`src/rtl/mem_responder.sv`:
```
// Load/store responder in front of a word-wide SRAM that has no byte strobes.
// Sub-word stores use read-modify-write. Define MEM_RESP_ERR_EN to flag misaligned accesses.
package selectPkg;
    typedef enum logic [2:0] {SB = 3'd0, SH = 3'd1, SW = 3'd2, SBU = 3'd3, SHU = 3'd4} sel_type;
endpackage

module mem_responder #(
    parameter int          AW     = 10,
    parameter logic [31:0] RST_RD = '0
) (
    input  logic          clk,
    input  logic          rst,
    input  logic          req,
    input  logic          we,
    input  logic [2:0]    sel_type,
    input  logic [31:0]   addr,
    input  logic [31:0]   wdata,
    output logic [31:0]   rdata,
    output logic          rvalid,
    output logic          busy,
    output logic          err,
    output logic [AW-1:0] ram_addr,
    output logic [31:0]   ram_wdata,
    output logic          ram_we,
    input  logic [31:0]   ram_rdata
);
    import selectPkg::*;

    localparam logic [1:0] IDLE     = 2'd0;
    localparam logic [1:0] LOAD_RSP = 2'd1;
    localparam logic [1:0] RMW      = 2'd2;

    logic [1:0]    state, state_nxt;
    logic [AW-1:0] lat_waddr;
    logic [1:0]    lat_lo;
    logic [2:0]    lat_sel;
    logic [15:0]   lat_wdata;
    logic          lat_err;
    logic [31:0]   rdata_q;
    logic [31:0]   ext;
    logic [31:0]   merged;
    logic          accept, is_byte, is_half, is_word, mis;
    logic [1:0]    lo;
    logic          unused;

    assign unused  = &{1'b0, addr[31:AW+2]};

    assign accept  = req && (state != RMW);
    assign is_byte = (sel_type == SB) || (sel_type == SBU);
    assign is_half = (sel_type == SH) || (sel_type == SHU);
    assign is_word = !(is_byte || is_half);
    // Lane offset forced down to the access alignment
    assign lo      = is_word ? 2'b00 : (is_half ? {addr[1], 1'b0} : addr[1:0]);

`ifdef MEM_RESP_ERR_EN
    logic err_q;
    assign mis = (is_half && addr[0]) || (is_word && (addr[1:0] != 2'b00));
    assign err = err_q;
    always_ff @(posedge clk) begin
        if (rst) err_q <= 1'b0;
        else     err_q <= accept && mis;
    end
`else
    assign mis = 1'b0;
    assign err = 1'b0;
`endif

    assign ram_addr  = rst ? '0 : ((state == RMW) ? lat_waddr : addr[AW+1:2]);
    assign ram_we    = !rst && ((state == RMW) || (accept && we && is_word && !mis));
    assign ram_wdata = (state == RMW) ? merged : wdata;

    always_comb begin
        merged = ram_rdata;
        if (lat_sel == SB || lat_sel == SBU)
            merged[8*lat_lo +: 8] = lat_wdata[7:0];
        else if (lat_lo[1])
            merged[31:16] = lat_wdata;
        else
            merged[15:0] = lat_wdata;
    end

    always_comb begin
        logic [7:0]  b;
        logic [15:0] h;
        b   = ram_rdata[8*lat_lo +: 8];
        h   = lat_lo[1] ? ram_rdata[31:16] : ram_rdata[15:0];
        ext = ram_rdata;
        case (lat_sel)
            SB:      ext = {{24{b[7]}}, b};
            SBU:     ext = {24'h0, b};
            SH:      ext = {{16{h[15]}}, h};
            SHU:     ext = {16'h0, h};
            default: ext = ram_rdata;
        endcase
        if (lat_err) ext = RST_RD;
    end

    always_comb begin
        state_nxt = IDLE;
        if (accept) begin
            if (!we)                state_nxt = LOAD_RSP;
            else if (is_word || mis) state_nxt = IDLE;
            else                    state_nxt = RMW;
        end
    end

    assign rvalid = (state == LOAD_RSP);
    assign busy   = (state == RMW);
    assign rdata  = rvalid ? ext : rdata_q;

    always_ff @(posedge clk) begin
        if (rst) begin
            state     <= IDLE;
            rdata_q   <= RST_RD;
            lat_waddr <= '0;
            lat_lo    <= 2'b00;
            lat_sel   <= 3'd0;
            lat_wdata <= 16'h0;
            lat_err   <= 1'b0;
        end else begin
            state <= state_nxt;
            if (rvalid) rdata_q <= ext;
            if (accept) begin
                lat_waddr <= addr[AW+1:2];
                lat_lo    <= lo;
                lat_sel   <= sel_type;
                lat_wdata <= wdata[15:0];
                lat_err   <= mis;
            end
        end
    end
endmodule

```
`config.mk`:
```
export PLATFORM = ihp-sg13g2
export DESIGN_NAME = mem_responder
export DESIGN_NICKNAME = d
export VERILOG_FILES = /design/src/rtl/mem_responder.sv
export SDC_FILE = /design/constraint.sdc
export NUM_CORES = 1
export LEC_CHECK = 0
export BUFFER_PORTS_ARGS = -buffer_cell sg13g2_buf_1
export CORE_MARGIN = 25
export CORE_UTILIZATION = 31
export CTS_CLUSTER_DIAMETER = 50
export DETAILED_ROUTE_END_ITERATION = 10
export PLACE_DENSITY = 0.64
export SKIP_CTS_REPAIR_TIMING = 1
export SLEW_MARGIN = 40
export SYNTH_ARGS = -nofsm -noshare
export SYNTH_HDL_FRONTEND = slang
export SYNTH_SLANG_ARGS = --single-unit
```
`constraint.sdc`:
```
create_clock -name clk -period 1.8 [get_ports clk]
set_input_delay 0.36 -clock clk [delete_from_list [all_inputs] [get_ports clk]]
set_output_delay 0.36 -clock clk [all_outputs]
set_load 0.005 [all_outputs]
```
==> run metrics, run 1 <==
Min-Delay Endpoint state[0]; failing checks fanout limit; DRC viols 0; dpl cell area between 10000 and 15000 µm²; cell accounting for the most synthesized area dfrbpq_1; hold slack roughly 0.23 ns; final worst path period need ~1.8 ns; pre-CTS setup slack about 0.13 ns; drt total wl between 20 and 30 mm; WHS Path Cells 2; #FFs+latches synth 65; Max FO, Critical Path 8; # Taps 0; Die X around 220 µm; GR Util All Layers 0.0744; ant diodes 0; slack of the worst reg-to-reg path 0.40 ns; unrepaired setup endpoints after global routing yes; first-pass GRT wire length roughly 38 mm; # port buffers approximately 160; Core Region about 27000 µm²; vias in the first global route between 5000 and 6000; pwr dens around 400 nW/µm²; Avg Synthesized Cell Area 13.9 µm²; # setup viols final 0; logic gate share of total power 0.146; Root Driver buf_8; placement row count 43; clk sink count 65; Detailed Place HPWL between 20 and 25 mm; reg2reg end lat_lo[1]; initial antenna violation count 0; Peak supply drop 23500 µV; Total Power 4.68 mW; Die Height ~220 µm; Final Hold Fails 0; hold path start we; Internal between 3 and 4 mW; Clk pwr share 0.409; Switching Fraction 0.205; share of layout cells above drive strength 1 0.109; count of pins over their slew limit 0; Worst-Margin Slew roughly 0.22 ns; slew margin rel. 0.911; Mapped Area 8670 µm²; CTS Buf Count 17; area grow syn2layout 34.5%; crit path DAT between 1 and 1.5 ns; LEAKAGE approximately 1000 nW; via count about 5200; R2R Path Start state[0]; data required time of the worst path around 1.4 ns; final worst path period share 0.991; sequential share of power 0.445; Via density 5.64; Synth top area share 0.367; P_sw between 0.9 and 1 mW; Max-Cap Viols 0; Antenna Nets Post-Route 0; later-pin clock latency in the skew report 0.30 ns; DRT iter0 DRCs between 200 and 300; RD Place Congestion ~0.56; I/O pin cnt 181; clk_skew about 0.016 ns; worst hold-check path type input pin to flip-flop; sequential-to-total area share from yosys stat 0.367; max-fanout violation count 1; Post-Syn Instances roughly 630; Area contributors post-synth dfrbpq_1 37%, mux2_1 11%, nand2_1 8.6%; wire per inst about 30 µm; Worst R2R Path Depth 7; setup slack after layout 0.0162 ns; maximum clock path buffer count 2; Die ar. between 40000 and 50000 µm²; Worst Setup End Kind primary output; Main synth FF type dfrbpq_1; maximum clock rate 0.561 GHz; CTS tree done; crit path kind flip-flop to primary output; Netlist cell types 33; Initial Util 0.320; outcome finished with violations; DRT Pass-1 Iters 4; clock transition at the registers of the reported paths ~0.030 ns; GRT overflow 0; nets@finish roughly 1000; fin area 11700 µm²; H-tree Lvls 4; largest net degree at the start of global routing 17; Critical Path Start Type flip-flop; synth warn 1
## Yosys cell counts, drive strengths merged, types with 2 or more instances
master / number
o21ai: 25
nor3: 25
nand3: 8
or2: 6
and2: 15
dfrbpq: 65
nor2b: 36
nor4: 2
buf: 55
inv: 35
a22oi: 45
nor2: 42
a21oi: 62
nand2: 104
mux2: 51
nand2b: 33
a221oi: 7
nand3b: 2
## through the flow
stage | TNS, ns | cells | util
detailed placement | 0 | 875 | 0.382
finish | 0 | 925 | 0.431
CTS | -5.28 | 907 | 0.412
global placement | 0 | 875 | 0.382
global route | -0.568 | 925 | 0.431
floorplan | 0 | 689 | -
## placed cells by master, fill, tap and decap left out, types with 8 or more instances in the layout
cell	count
a22oi_1	45
a21oi_1	58
nor3_1	13
nor2b_1	35
nand2_1	102
inv_1	49
mux2_1	51
buf_1	212
tiehi	65
nor3_2	12
nand3_1	8
nor2_1	35
o21ai_1	25
dfrbpq_1	61
buf_16	16
nand2b_1	29
buf_8	14
buf_2	31
and2_1	15
## flip-flops by register name, summed over array words and instances (netlist names)
signal     count
rdata_q       32
lat_wdata     16
lat_waddr     10
lat_sel        3
lat_lo         2
state          2
## critical path, cell delays in order (launching register included)
cell      delay, ns
dfrbpq_2       0.21
xor2_1         0.14
nor2_2         0.12
buf_8          0.12
buf_8          0.07
mux2_1         0.16
a22oi_1        0.14
o21ai_1        0.08
buf_2          0.09
## how the worst max path moves through the flow
stage,from,to,slack [ns],cells after the start
3_5_place_dp,ram_rdata[15],rdata[16],0.13,7
6_report,lat_sel[1],ram_wdata[11],0.02,8
4_1_cts,lat_sel[1],ram_wdata[11],-0.17,8
3_3_place_gp,ram_rdata[15],rdata[10],0.13,7
5_1_grt,lat_sel[1],ram_wdata[11],-0.07,8
2_1_floorplan,lat_sel[0],ram_wdata[21],0.39,7
## area by class of cell
type                            count  area (µm²)
Clock buffer                       17         749
Multi-Input combinational cell    468        4800
Sequential cell                    65        3190
Fill cell                        1751       15400
Inverter                           35         192
Clock inverter                     15        81.6
Timing Repair Buffer              259        2170
Tie cell                           66         479
## routing by layer
metal / vias up / wire length (µm) / track usage
Metal5: - / 0 / 0
Metal4: 0 / 1090 / 0
Metal3: 131 / 11800 / 0.118
Metal2: 2400 / 14100 / 0.187
Metal1: 2682 / - / -
## logic make-up after synthesis
| kind of cell | Yosys count | synth area share |
|---|---|---|
| mux | 52 | 0.111 |
| other cells | 2 | 0.00167 |
| compound gates | 139 | 0.162 |
| simple gates | 275 | 0.262 |
| flops | 65 | 0.367 |
| xor+xnor | 2 | 0.00335 |
| buf+inv | 90 | 0.0931 |
## power groups by stage
stage,clock network (mW),registers [mW],logic [mW]
6_report,1.91,2.08,0.682
5_1_grt,2.02,2.09,0.747
4_1_cts,1.95,2.08,0.621
3_5_place_dp,0,2.10,0.617
3_3_place_gp,0,2.09,0.613
2_1_floorplan,0,2.08,0.390
Power figures use the tool's default switching activity.
==> run 2, diff against run 1 <==
==> constraint.sdc (replaced) <==
create_clock -name clk -period 2.1 [get_ports clk]
set_input_delay 0.42 -clock clk [delete_from_list [all_inputs] [get_ports clk]]
set_output_delay 0.42 -clock clk [all_outputs]
set_load 0.005 [all_outputs]
==> run 2 against run 1 <==
  * The run still ends with fanout limit unresolved
  * Setup slack improved by 0.096 ns
  * Clock-buffer cell count did not move
  * Core utilization fell by 2.4 points
  * Critical path type unchanged
  * Combinational power fell by 25%
  * Register-to-register slack improved by 0.19 ns
  * Final cell count fell by 3.8%
  * Critical endpoint is now ram_wdata[8]
  * Die area did not move
  * Worst hold slack improved by 0.062 ns
  * Largest cell class unchanged
  * Non-clock buffer count fell by 35
==> run metrics, run 2 (same netlist as run 1, synthesis figures left out) <==
Worst-Margin Slew 0.333 ns (+0.109 ns); failing checks fanout limit; largest net degree at the start of global routing 17 (unchanged); Switching Fraction 0.204 (-0.000756); DRT Pass-1 Iters 4 (unchanged); Root Driver buf_8; Initial Util 0.320 (unchanged); Min-Delay Endpoint state[0]; data required time of the worst path 1.68 ns (+0.24 ns); Final Hold Fails 0 (unchanged); crit path kind flip-flop to primary output; DRC viols 0 (unchanged); Critical Path Start Type flip-flop; I/O pin cnt 181 (unchanged); clk_skew 0.0103 ns (-0.00611 ns); ant diodes 0 (unchanged); clk sink count 65 (unchanged); H-tree Lvls 4 (unchanged); Clk pwr share 0.418 (+0.009); RD Place Congestion 0.558 (-0.23%); CTS tree done; unrepaired setup endpoints after global routing yes; Max-Cap Viols 0 (unchanged); R2R Path Start state[0]; slew margin rel. 0.867 (-0.0435); P_sw 0.804 mW (-16%); Detailed Place HPWL 21.7 mm (-3.6%); maximum clock path buffer count 2 (unchanged); first-pass GRT wire length 37.6 mm (-2.1%); drt total wl 25.9 mm (-4.1%); logic gate share of total power 0.130 (-0.016); # Taps 0 (unchanged); Worst Setup End Kind primary output; Total Power 3.94 mW (-16%); sequential share of power 0.452 (+0.007); dpl cell area 10200 µm² (-1.6%); max reg flops 32 (unchanged); clock transition at the registers of the reported paths 0.03 ns (about the same); Antenna Nets Post-Route 0 (unchanged); CTS Buf Count 17 (unchanged); GR Util All Layers 0.0728 (-0.00166); Internal 3.14 mW (-16%); pwr dens 358 nW/µm² (-11%); slack of the worst reg-to-reg path 0.59 ns (+0.19 ns); crit path DAT 1.57 ns (+0.15 ns); leading cell type in the layout, fill and taps excluded buf_1; later-pin clock latency in the skew report 0.30 ns (about the same); placement row count 43 (unchanged); final worst path period need around 2 ns; vias in the first global route 5018 (-3.7%); Worst R2R Path Depth 8 (+1); Die Height 217 µm (unchanged); wire per inst 29.1 µm (-0.30%); # port buffers 159 (unchanged); biggest regs rdata_q x32, lat_wdata x16, lat_waddr x10; initial antenna violation count 0 (unchanged); Via density 5.57 (-1.3%); Core Region 27100 µm² (unchanged); GRT overflow 0 (unchanged); # setup viols final 0 (unchanged); commonest cells after routing, fill and taps aside 219 x buf_1, 103 x nand2_1, 65 x dfrbpq_1, 65 x tiehi, 58 x a21oi_1; LEAKAGE 1040 nW (+3.0%); Peak supply drop 12200 µV (-48%); hold path start we; outcome finished with violations; reg2reg end lat_wdata[13]; nets@finish 980 (-3.4%); via count 4953 (-5.0%); final core utilization 0.407 (-0.0244); maximum clock rate 0.503 GHz; Max FO, Critical Path 8 (unchanged); fin area 11000 µm² (-5.7%); worst hold-check path type input pin to flip-flop; Die X 217 µm (unchanged); DRT iter0 DRCs 294 (+2.8%); count of pins over their slew limit 0 (unchanged); largest reg by FF count rdata_q; Die ar. 47200 µm² (unchanged); WHS Path Cells 2 (unchanged); final worst path period share 0.947; max-fanout violation count 1 (unchanged); share of layout cells above drive strength 1 0.0371 (-0.0721); area grow syn2layout 26.9%
## run 2: cell types whose count changed in the layout (fill, tap and decap cells not counted), moves of 7 or more
cell    previous run  this run
buf_8             14         2
buf_1            212       219
nor3_2            12         1
nor3_1            13        24
buf_2             31         4
## run 2: power by group through the flow
stage	combinational [mW]	clock (mW)	sequential (mW)
after floorplan	0.334	0	1.78
after global placement	0.509	0	1.79
after detailed placement	0.512	0	1.79
after CTS	0.515	1.68	1.78
after global routing	0.573	1.73	1.78
final	0.512	1.65	1.78
## run 2: worst max-delay path by stage
stage,start,endpoint,slack [ns],depth (start not counted)
finish,lat_sel[0],ram_wdata[8],0.11,7
global route,lat_sel[0],ram_wdata[8],-0.009,7
floorplan,ram_rdata[15],rdata[21],0.60,6
detailed placement,ram_rdata[31],rdata[29],0.24,7
CTS,lat_sel[0],ram_wdata[8],-0.05,7
global placement,ram_rdata[31],rdata[29],0.27,7
## run 2: worst max-delay path: stages (launching register included)
cell and delay, ns:
dfrbpq_1 0.24, xor2_1 0.14, nor2_2 0.20, buf_2 0.20, mux2_1 0.18, a22oi_1 0.10, o21ai_1 0.11, buf_1 0.11
## run 2: cell type report
| type | instances | area (µm²) |
|---|---|---|
| Sequential cell | 65 | 3180 |
| Clock inverter | 15 | 81.6 |
| Clock buffer | 17 | 749 |
| Multi-Input combinational cell | 468 | 4670 |
| Fill cell | 1781 | 16100 |
| Inverter | 35 | 191 |
| Timing Repair Buffer | 224 | 1650 |
| Tie cell | 66 | 479 |
## run 2: per-stage QoR
stage,setup TNS [ns],instances,hold WS [ns],worst slack (ns)
after global routing,-0.0161,890,0.266,-0.00889
after global placement,0,858,0.287,0.275
after detailed placement,0,858,0.291,0.239
after floorplan,0,689,0.276,0.598
final,0,890,0.292,0.112
after CTS,-0.0864,890,0.279,-0.0488
## run 2: routing by layer
metal	vias up	global-route usage	wire [µm]
Metal1	2613	-	-
Metal2	2244	0.180	13400
Metal5	-	0	2
Metal4	2	0.00202	930
Metal3	94	0.116	11600
==> run 3, diff against run 2 <==
--- a/config.mk
+++ b/config.mk
@@ -6,11 +6,13 @@
 export NUM_CORES = 1
 export LEC_CHECK = 0
 export BUFFER_PORTS_ARGS = -buffer_cell sg13g2_buf_1
+export CELL_PAD_IN_SITES_DETAIL_PLACEMENT = 1
+export CELL_PAD_IN_SITES_GLOBAL_PLACEMENT = 1
 export CORE_MARGIN = 25
-export CORE_UTILIZATION = 31
+export CORE_UTILIZATION = 43
 export CTS_CLUSTER_DIAMETER = 50
 export DETAILED_ROUTE_END_ITERATION = 10
-export PLACE_DENSITY = 0.64
+export PLACE_DENSITY = 0.95
 export SKIP_CTS_REPAIR_TIMING = 1
 export SLEW_MARGIN = 40
 export SYNTH_ARGS = -nofsm -noshare
==> run 3 against run 2 <==
  * The run still ends with fanout limit unresolved
  * Die area decreased by 22%
  * Largest cell class unchanged
  * Clock-buffer cell count stayed put
  * Setup slack worse by 0.078 ns
  * Register-to-register slack gained 0.03 ns
  * Total power increased by 2.0%
==> run metrics, run 3 (same netlist as run 1, synthesis figures left out) <==
CP Buf/Inv Count 2 (unchanged); outcome finished with violations; Die Height 192 µm (-12%); clk sink count 65 (unchanged); pre-CTS setup slack 0.278 ns (+0.0389 ns); Total Power 4.02 mW (+2.0%); worst hold-check path type flip-flop to flip-flop; # setup viols final 0 (unchanged); Max FO, Critical Path 7 (-1); CTS tree done; Fillers 1477 (-17%); Worst R2R Path Depth 7 (-1); Root Driver buf_8; final worst path period share 0.984 (+0.0369); pwr dens 362 nW/µm² (+1.2%); delay-heaviest family, CP buffers and inverters; H-tree Lvls 4 (unchanged); RD Place Congestion 0.559 (+0.30%); maximum clock rate 0.484 GHz (-3.8%); slack of the worst reg-to-reg path 0.62 ns (+0.03 ns); nets@finish 987 (+0.71%); Worst-Margin Slew 0.256 ns (-0.0763 ns); Core Region 19700 µm² (-27%); GRT overflow 0 (unchanged); reg2reg end rdata_q[26]; slew margin rel. 0.898 (+0.0304); CTS Buf Count 17 (unchanged); leading cell type in the layout, fill and taps excluded buf_1; DRT iter0 DRCs 478 (+63%); via count 5652 (+14%); count of pins over their slew limit 0 (unchanged); later-pin clock latency in the skew report 0.30 ns (about the same); hold path start lat_waddr[6]; wire per inst 34.7 µm (+19%); max-fanout violation count 1 (unchanged); placement row count 37 (-14%); maximum clock path buffer count 2 (unchanged); crit path DAT 1.65 ns (+0.08 ns); share of layout cells above drive strength 1 0.0524 (+0.0153); largest reg by FF count rdata_q; CP max stage cell dfrbpq_1; LEAKAGE 489 nW (-53%); most frequent CP cell buf_1; Final Hold Fails 0 (unchanged); ant diodes 0 (unchanged); crit path kind flip-flop to primary output; clk_skew 0.00743 ns (-0.00288 ns); Detailed Place HPWL 22.7 mm (+4.5%); Antenna Nets Post-Route 0 (unchanged); DRT Pass-1 Iters 5 (+1); DRC viols 0 (unchanged); R2R Path Start lat_sel[1]; vias in the first global route 5704 (+14%); commonest cells after routing, fill and taps aside 216 x buf_1, 103 x nand2_1, 65 x tiehi; # port buffers 159 (unchanged); I/O pin cnt 181 (unchanged); Die ar. 36900 µm² (-22%); area grow syn2layout 27.9%; Critical Path Start Type flip-flop; biggest regs rdata_q x32, lat_wdata x16, lat_waddr x10; # Taps 0 (unchanged); failing checks fanout limit; Sum Neg Setup Slack 0 ns (unchanged); setup slack after layout 0.0342 ns (-0.0776 ns); max reg flops 32 (unchanged); initial antenna violation count 0 (unchanged); Via density 6.30 (+13%); CP peak stage delay 0.27 ns (+0.03 ns); largest net degree at the start of global routing 17 (unchanged); final worst path period need 2.07 ns (+0.0776 ns); Min-Delay Endpoint lat_waddr[6]; Crit. Startpoint lat_sel[1]; Peak supply drop 18700 µV (+53%); drt total wl 31.2 mm (+20%); worst-path cell chain xor2_1, nor2_2, buf_1, mux2_1, a22oi_1, o21ai_1, buf_1; first-pass GRT wire length 44.3 mm (+18%); GR Util All Layers 0.111 (+0.0380); Worst Setup End Kind primary output; WHS Path Cells 2 (unchanged); Initial Util 0.439 (+0.119); clock transition at the registers of the reported paths 0.03 ns (about the same); Max-Cap Viols 0 (unchanged); Die X 192 µm (-12%); data required time of the worst path 1.68 ns (about the same)
-- run 3: per-layer routing --
metal   GRT usage  vias up  routed length, µm
Metal5          0        -                  0
Metal4     0.0143        0               2630
Metal3      0.151      294              12100
Metal2      0.296     2738              16400
Metal1          -     2620                  -
-- run 3: worst max-delay path by stage --
stage	to	slack, ns	cells after the start
after floorplan	rdata[21]	0.60	6
after global placement	rdata[15]	0.31	7
after detailed placement	rdata[15]	0.28	7
after CTS	ram_wdata[13]	-0.15	7
after global routing	rdata[1]	-0.07	8
final	ram_wdata[13]	0.03	7
-- run 3: worst min-delay path: cells and delay by family, from the launching register on --
| family | cells | cell delay (ns) |
|---|---|---|
| flip-flops | 1 | 0.17 |
| AO/OA/AOI/OAI | 1 | 0.05 |
| AND/OR/NAND/NOR | 1 | 0.04 |
-- run 3: power breakdown --
group	switching, mW	internal, mW
clock	0.515	1.16
sequential	0.0299	1.76
combinational	0.330	0.226
-- run 3: area by class of cell --
| cell class | instances | area (µm²) | share of cell area |
|---|---|---|---|
| clock buffer | 17 | 749 | 0.0676 |
| clock inverter | 15 | 81.6 | 0.00736 |
| inverter | 35 | 191 | 0.0172 |
| multi-input combinational | 468 | 4690 | 0.423 |
| sequential | 65 | 3190 | 0.287 |
| tie | 66 | 479 | 0.0432 |
| timing repair buffer | 231 | 1720 | 0.155 |
-- run 3: stage by stage --
step / cell area, µm² / instances / hold WS, ns / util
2_1_floorplan: 9140 / 689 / 0.276 / -
3_3_place_gp: 10100 / 857 / 0.285 / 0.514
3_5_place_dp: 10100 / 857 / 0.292 / 0.514
4_1_cts: 11000 / 889 / 0.285 / 0.556
5_1_grt: 11100 / 897 / 0.277 / 0.562
6_report: 11100 / 897 / 0.297 / 0.562
